<file path="src/rtl/vga_sched_pkg.sv">
// Shared types, screen geometry and the coordinate clamp used by the
// frame-synchronous position scheduler.
package vga_sched_pkg;

    typedef enum logic {
        IDLE = 1'b0,
        HOLD = 1'b1
    } state_t;

    localparam int unsigned H_ACTIVE  = 640;
    localparam int unsigned V_ACTIVE  = 480;
    localparam int unsigned DEF_X_MAX = H_ACTIVE - 1;
    localparam int unsigned DEF_Y_MAX = V_ACTIVE - 1;

    function automatic int unsigned clamp(input int unsigned v, input int unsigned max_v);
        return (v > max_v) ? max_v : v;
    endfunction

endpackage

</file>
<file path="src/rtl/rr_arbiter2.sv">
// Two-way round-robin arbiter; the pointer names the requester preferred
// on contention and moves only when a grant is issued.
module rr_arbiter2 (
    input  logic       clk,
    input  logic       reset,
    input  logic [1:0] req,
    output logic [1:0] grant
);

    logic ptr_q, ptr_d;

    always_comb begin
        grant = 2'b00;
        unique case (req)
            2'b01:   grant = 2'b01;
            2'b10:   grant = 2'b10;
            2'b11:   grant = ptr_q ? 2'b10 : 2'b01;
            default: grant = 2'b00;
        endcase

        // After any grant, the other requester wins the next tie.
        ptr_d = ptr_q;
        if (grant[0]) begin
            ptr_d = 1'b1;
        end else if (grant[1]) begin
            ptr_d = 1'b0;
        end
    end

    always_ff @(posedge clk) begin
        if (!reset) begin
            ptr_q <= 1'b0;
        end else begin
            ptr_q <= ptr_d;
        end
    end

endmodule

</file>
<file path="src/rtl/vga_pos_scheduler.sv">
// Buffers arbitrated position updates in a shadow register and commits
// them to the live position only on frame_start, so an object never moves mid-frame.
module vga_pos_scheduler
    import vga_sched_pkg::*;
#(
    parameter int          W      = 10,
    parameter int unsigned X_MAX  = DEF_X_MAX,
    parameter int unsigned Y_MAX  = DEF_Y_MAX,
    parameter int unsigned INIT_X = 320,
    parameter int unsigned INIT_Y = 240,
    parameter int          CNT_W  = 8
) (
    input  logic             clk,
    input  logic             reset,
    input  logic             req0,
    input  logic [W-1:0]     x0,
    input  logic [W-1:0]     y0,
    output logic             ack0,
    input  logic             req1,
    input  logic [W-1:0]     x1,
    input  logic [W-1:0]     y1,
    output logic             ack1,
    input  logic             frame_start,
    output logic [W-1:0]     posX,
    output logic [W-1:0]     posY,
    output logic             pending,
    output logic             commit,
    output logic [CNT_W-1:0] drop_count
);

    state_t           state_q, state_d;
    logic [W-1:0]     pos_x_q, pos_x_d;
    logic [W-1:0]     pos_y_q, pos_y_d;
    logic [W-1:0]     shadow_x_q, shadow_x_d;
    logic [W-1:0]     shadow_y_q, shadow_y_d;
    logic             ack0_q, ack0_d;
    logic             ack1_q, ack1_d;
    logic             commit_q, commit_d;
    logic [CNT_W-1:0] drop_q, drop_d;

    logic [1:0]       grant;
    logic             grant_any;
    logic [W-1:0]     new_x;
    logic [W-1:0]     new_y;
    int unsigned      clamped_x;
    int unsigned      clamped_y;

    rr_arbiter2 u_arb (
        .clk   (clk),
        .reset (reset),
        .req   ({req1, req0}),
        .grant (grant)
    );

    assign grant_any = |grant;

    always_comb begin
        clamped_x = clamp(32'(grant[1] ? x1 : x0), X_MAX);
        clamped_y = clamp(32'(grant[1] ? y1 : y0), Y_MAX);
        new_x     = clamped_x[W-1:0];
        new_y     = clamped_y[W-1:0];
    end

    always_comb begin
        state_d    = state_q;
        pos_x_d    = pos_x_q;
        pos_y_d    = pos_y_q;
        shadow_x_d = shadow_x_q;
        shadow_y_d = shadow_y_q;
        ack0_d     = grant[0];
        ack1_d     = grant[1];
        commit_d   = 1'b0;
        drop_d     = drop_q;

        unique case (state_q)
            IDLE: begin
                // A grant coinciding with frame_start still waits a full frame.
                if (grant_any) begin
                    shadow_x_d = new_x;
                    shadow_y_d = new_y;
                    state_d    = HOLD;
                end
            end
            HOLD: begin
                if (frame_start) begin
                    pos_x_d  = shadow_x_q;
                    pos_y_d  = shadow_y_q;
                    commit_d = 1'b1;
                    if (grant_any) begin
                        shadow_x_d = new_x;
                        shadow_y_d = new_y;
                    end else begin
                        state_d = IDLE;
                    end
                end else if (grant_any) begin
                    shadow_x_d = new_x;
                    shadow_y_d = new_y;
                    if (drop_q != '1) begin
                        drop_d = drop_q + 1'b1;
                    end
                end
            end
            default: state_d = IDLE;
        endcase
    end

    always_ff @(posedge clk) begin
        if (!reset) begin
            state_q    <= IDLE;
            pos_x_q    <= W'(INIT_X);
            pos_y_q    <= W'(INIT_Y);
            shadow_x_q <= W'(INIT_X);
            shadow_y_q <= W'(INIT_Y);
            ack0_q     <= 1'b0;
            ack1_q     <= 1'b0;
            commit_q   <= 1'b0;
            drop_q     <= '0;
        end else begin
            state_q    <= state_d;
            pos_x_q    <= pos_x_d;
            pos_y_q    <= pos_y_d;
            shadow_x_q <= shadow_x_d;
            shadow_y_q <= shadow_y_d;
            ack0_q     <= ack0_d;
            ack1_q     <= ack1_d;
            commit_q   <= commit_d;
            drop_q     <= drop_d;
        end
    end

    assign posX       = pos_x_q;
    assign posY       = pos_y_q;
    assign ack0       = ack0_q;
    assign ack1       = ack1_q;
    assign commit     = commit_q;
    assign pending    = (state_q == HOLD);
    assign drop_count = drop_q;

endmodule

</file>
<file path="config.mk">
export PLATFORM = asap7
export DESIGN_NAME = vga_pos_scheduler
export DESIGN_NICKNAME = d
export VERILOG_FILES = /design/src/rtl/vga_sched_pkg.sv /design/src/rtl/rr_arbiter2.sv /design/src/rtl/vga_pos_scheduler.sv
export SDC_FILE = /design/constraint.sdc
export NUM_CORES = 1
export LEC_CHECK = 0
export BUFFER_PORTS_ARGS = -buffer_cell BUFx4_ASAP7_75t_R
export CAP_MARGIN = 15
export CELL_PAD_IN_SITES_DETAIL_PLACEMENT = 1
export CELL_PAD_IN_SITES_GLOBAL_PLACEMENT = 1
export CORE_AREA = 0.5 0.5 9 10.8
export CORNER = WC
export DETAILED_ROUTE_END_ITERATION = 7
export DIE_AREA = 0 0 9.5 11.3
export PLACE_DENSITY_LB_ADDON = 0.1
export SYNTH_ARGS = -nofsm -noshare
export SYNTH_HDL_FRONTEND = slang
export SYNTH_SLANG_ARGS = --single-unit
</file>
<file path="constraint.sdc">
# times in ps, capacitances in fF
create_clock -name clk -period 1040 [get_ports clk]
set_clock_uncertainty 20 [all_clocks]
set_input_delay 104 -clock clk [delete_from_list [all_inputs] [get_ports clk]]
set_output_delay 104 -clock clk [all_outputs]
set_load 1 [all_outputs]
</file>
---- Yosys cells after proc, flatten, opt, wreduce, memory -nomap -nowiden ----
Index checks and enable logic that the tools add are counted.
storage, ports and cells
  input bits .............................. 45
  register bits ........................... 53
  output and inout port bits .............. 32
  logic and storage cells ................. 38
cells by class
  mux-type cells .......................... 14
  equality and inequality tests ........... 4
  bitwise logic cells ..................... 2
  add/sub/neg operators ................... 1
  reductions and logical operators ........ 5
  $lt $le $gt $ge ......................... 2
operator list
  cell                    number
  $mux W10                6
  $gt A10 B10 Y1 const B  1
  $gt A10 B9 Y1 const B   1
  $add A8 B1 Y8 const B   1
  $ne A8 B8 Y1 const B    1
  $pmux W2 S3             1
  $mux W1                 5
  $eq A2 B2 Y1 const B    2
  $reduce_and A2 Y1       2
  $reduce_and A4 Y1       1
  $eq A2 B1 Y1 const B    1
  $mux W2                 1
  $not A1 Y1              2
  $pmux W1 S2             1
  $reduce_bool A2 Y1      1
  $reduce_or A2 Y1        1

---- Depth between registers and ports, before layout ----
  depth after elaboration ................. 6
  gate-level depth with buffers ........... 7
  mapped depth without buffers ............ 5

---- Cells and area by module ----
Synthesis repeated with hierarchy kept, for this count alone.
second synthesis, totals
  cells, all modules ...................... 320
  area total of the unflattened synthesis .. 37.019 µm²
by module, submodules not included
  module             cells each  area an instance (µm²)  seq. area each (µm²)  times used
  vga_pos_scheduler  312         36.086                  14.580                1
  rr_arbiter2        8           0.933                   0.292                 1

---- Worst setup path before layout ----
Ideal clock, no wire load.
  path type ............................... input to register
  start point ............................. input port req1
  end point ............................... register drop_q[2] (netlist: drop_count[2])
  required time ........................... 992.4 ps
  slack ................................... 646.1 ps
  stages on the path ...................... 7
  data arrival time ....................... 346.4 ps
  cell sequence ........................... BUFx3 -> OR2x2 -> NAND2x2 -> OR3x1 -> OAI21x1 -> OA211x2 -> BUFx2
on the way
  word-level cells in the longest chain between the ends .. 4
  elaborated cells on any way between the ends .. 6
RTL lines
  element                                       line                      text
  start: declaration                            vga_pos_scheduler.sv:19   input logic req1,
  $eq A2 B2 Y1 or $eq A2 B1 Y1 (tied branches)  rr_arbiter2.sv:14         unique case (req)
  $pmux W2 S3 (*)                               rr_arbiter2.sv:14
  $reduce_or A2 Y1 (*)                          vga_pos_scheduler.sv:55   assign grant_any = |grant;
  $reduce_and A4 Y1 (no line) (*)               --
  end signal: assignment                        vga_pos_scheduler.sv:127  drop_q <= drop_d;
  end: declaration                              vga_pos_scheduler.sv:39   logic [CNT_W-1:0] drop_q, drop_d;
Every way passes the cells marked *; elsewhere a longest branch is shown, timed or not.
A chain may end at the register's enable or synchronous reset.

---- Final worst setup path ----
  start point ............................. register state_q (netlist: pending)
  end point ............................... output port pending
RTL lines
  element                   line                      text
  start: declaration        vga_pos_scheduler.sv:31   state_t state_q, state_d;
  start signal: assignment  vga_pos_scheduler.sv:119  state_q <= state_d;
  end: declaration          vga_pos_scheduler.sv:26   output logic pending,
No word-level cell between the ends.

==> results.json <==
{
  "status": "completed",
  "clock_latency_ps": 85,
  "grt_pass1_wl_microns": 1130,
  "avgSynthCellArea_sq_um": 0.120,
  "cts_hold_buf": 0,
  "area_growth_pct": 21.6,
  "ys_seq_elements": 51,
  "synth_fp_nets": 349,
  "drive_gt1_share_pct": 43.2,
  "rsz0062_at_grt": "false",
  "cts.clk_slew.worst_paths_ps": 70,
  "io_pins": 77,
  "vias": 2663,
  "vias_per_cell": 6.22,
  "path_max_fanout": 22,
  "dieArea_sq_um": 107,
  "drt-wirelength-per-cell_microns": 1.62,
  "ant_nets": 0,
  "cts_resized": 0,
  "fmax_mhz": 1940,
  "fin_total_pwr_mw": 0.0920,
  "min_path_type": "input port to register",
  "die_w_microns": 9.50,
  "track_usage_pct": 8.25,
  "slew_viol_final": 0,
  "grt_max_degree": 45,
  "worstPathRequired_ps": 916,
  "layout.cells.non_filler": 428,
  "tightestPinTransition_ps": 243,
  "clock_sinks": 51,
  "pwr_density_cell_nw_per_um2": 2070,
  "drtIter0Drc": 52,
  "fp-row-count": 38,
  "max_cap_viol_count": 0,
  "cts_root_buf": "BUFx2",
  "antenna_cells": 0,
  "timing.hold.ws_ps": 41.3,
  "finalInstanceArea_sq_um": 44.4,
  "dpl.cell_count": 420,
  "chipHeight_microns": 11.3,
  "ir_worst_vdd_v": 0.000716,
  "drc": 0,
  "core_area_sq_um": 86.4,
  "ys.warnings.count": 1,
  "post_dp_cell_area_sq_um": 43.7,
  "cts.htree.levels": 2,
  "final-hold-violation-count": 0,
  "layout.nets": 396,
  "min_period_ps": 516,
  "arrival_ps": 392,
  "fillers": 618,
  "synth_top_area_share_pct": 40.7,
  "worst-setup-path-type": "register to primary output",
  "slew_headroom_pct": 24.0,
  "syn_area_sq_um": 36.5,
  "setup-violations-final": 0,
  "yosysUniqueCellTypes": 23,
  "drt-total-wl_microns": 693,
  "grt_remaining_overflow": 0,
  "netlist_instances": 304,
  "cts.path.max_buffers": 2,
  "io_buffers": 75,
  "period_share_pct": 49.6,
  "crit_path_start_kind": "register",
  "setup_tns_ps": 0,
  "synth_top_area_cell": "DFFHQNx1",
  "grt_pass1_vias": 2649,
  "gp_congestion": 0.511,
  "dr.pass1.iters": 2,
  "cts_tree": "built",
  "cp-end-kind": "primary output",
  "yosysSeqAreaShare_pct": 40.7,
  "initial_core_util_pct": 42.3,
  "synth_area_leaders": "DFFHQNx1, OA21x2, AO21x1",
  "cts_buffers": 5,
  "p_leak_nw": 569,
  "cts_setup_buffers": 0,
  "dp_hpwl_microns": 519
}
cells by family after synthesis:
kind of cell	after synthesis	synth area share (%)
AO/OA/AOI/OAI	94	27.3
XOR/XNOR	2	0.878
buffers and inverters	84	13.2
flip-flops	51	40.7
other	1	0.120
AND/OR/NAND/NOR	72	17.8
cells in the mapped netlist:
master	instances
AND3x1	25
TIELOx1	1
AO21x2	1
OR3x1	12
OA22x2	10
AOI21x1	3
BUFx2	31
OR2x2	4
NOR2x1	5
INVx1	49
OA211x2	17
NAND2x1	14
DFFHQNx1	51
BUFx3	3
OR4x1	4
OAI21x1	5
BUFx6f	1
XNOR2x2	2
OA21x2	29
AND2x2	4
AND4x1	2
AO21x1	29
NAND2x2	2
registers in the layout, summed over array words and instances (netlist names):
| signal | cells |
|---|---|
| posX | 10 |
| shadow_x_q | 10 |
| posY | 9 |
| shadow_y_q | 9 |
| drop_count | 8 |
| ack0 | 1 |
| ack1 | 1 |
| commit | 1 |
| pending | 1 |
| u_arb.ptr_q | 1 |
layout by cell type (no fill, tap or decap), drive strengths merged:
cell,n
OR3,12
DFFHQN,51
OR4,4
XNOR2,2
AND2,4
BUF,83
NAND2,16
AO21,30
AOI21,3
OA22,10
NOR2,5
INV,49
OAI21,5
AND3,25
TIELO,1
OA211,17
OR2,4
AND4,2
OA21,29
layer usage:
metal	wire [microns]	vias up	part of all wire (%)	global-route usage, %
M2	281	1400	41	18.1
M1	-	1089	-	-
M6	0	0	0	0
M3	350	132	51	17.7
M4	38	42	5.5	1.91
M7	0	-	0	0
M5	22	0	3.2	2.20
worst paths after layout:
path / start / to / slack, ps / depth (start not counted)
max: pending / pending / 524 / 2
min reg2reg: drop_count[7] / drop_count[7] / 63 / 1
max reg2reg: pending / posX[1] / 568 / 3
min: req1 / ack1 / 41 / 2
metrics by stage:
stage	utilization, %	setup slack (ps)
3_3_place_gp	50.6	560
3_5_place_dp	50.6	551
6_report	51.4	524
5_1_grt	51.4	498
4_1_cts	51.4	515
2_1_floorplan	-	646
layout make-up:
class	count	area [sq um]	share of cell area, %
multi-input combinational	168	16.8	37.8
sequential	51	14.9	33.5
timing repair buffer	75	7.65	17.2
tap	76	2.22	4.99
inverter	49	2.14	4.83
clock buffer	8	0.671	1.51
tie	1	0.0437	0.0985
where the power goes:
| part | total, mW | switching (mW) | internal [mW] | leakage (nW) |
|---|---|---|---|---|
| clock network | 0.0210 | 0.0137 | 0.00732 | 9.43 |
| logic | 0.0210 | 0.00861 | 0.0119 | 411 |
| registers | 0.0500 | 0.00115 | 0.0487 | 148 |
critical path: stages, from the launching register on:
cell and delay [ps]:
DFFHQNx1 99, INVx1 120, BUFx4 87
(Power assumes the default switching activity.)
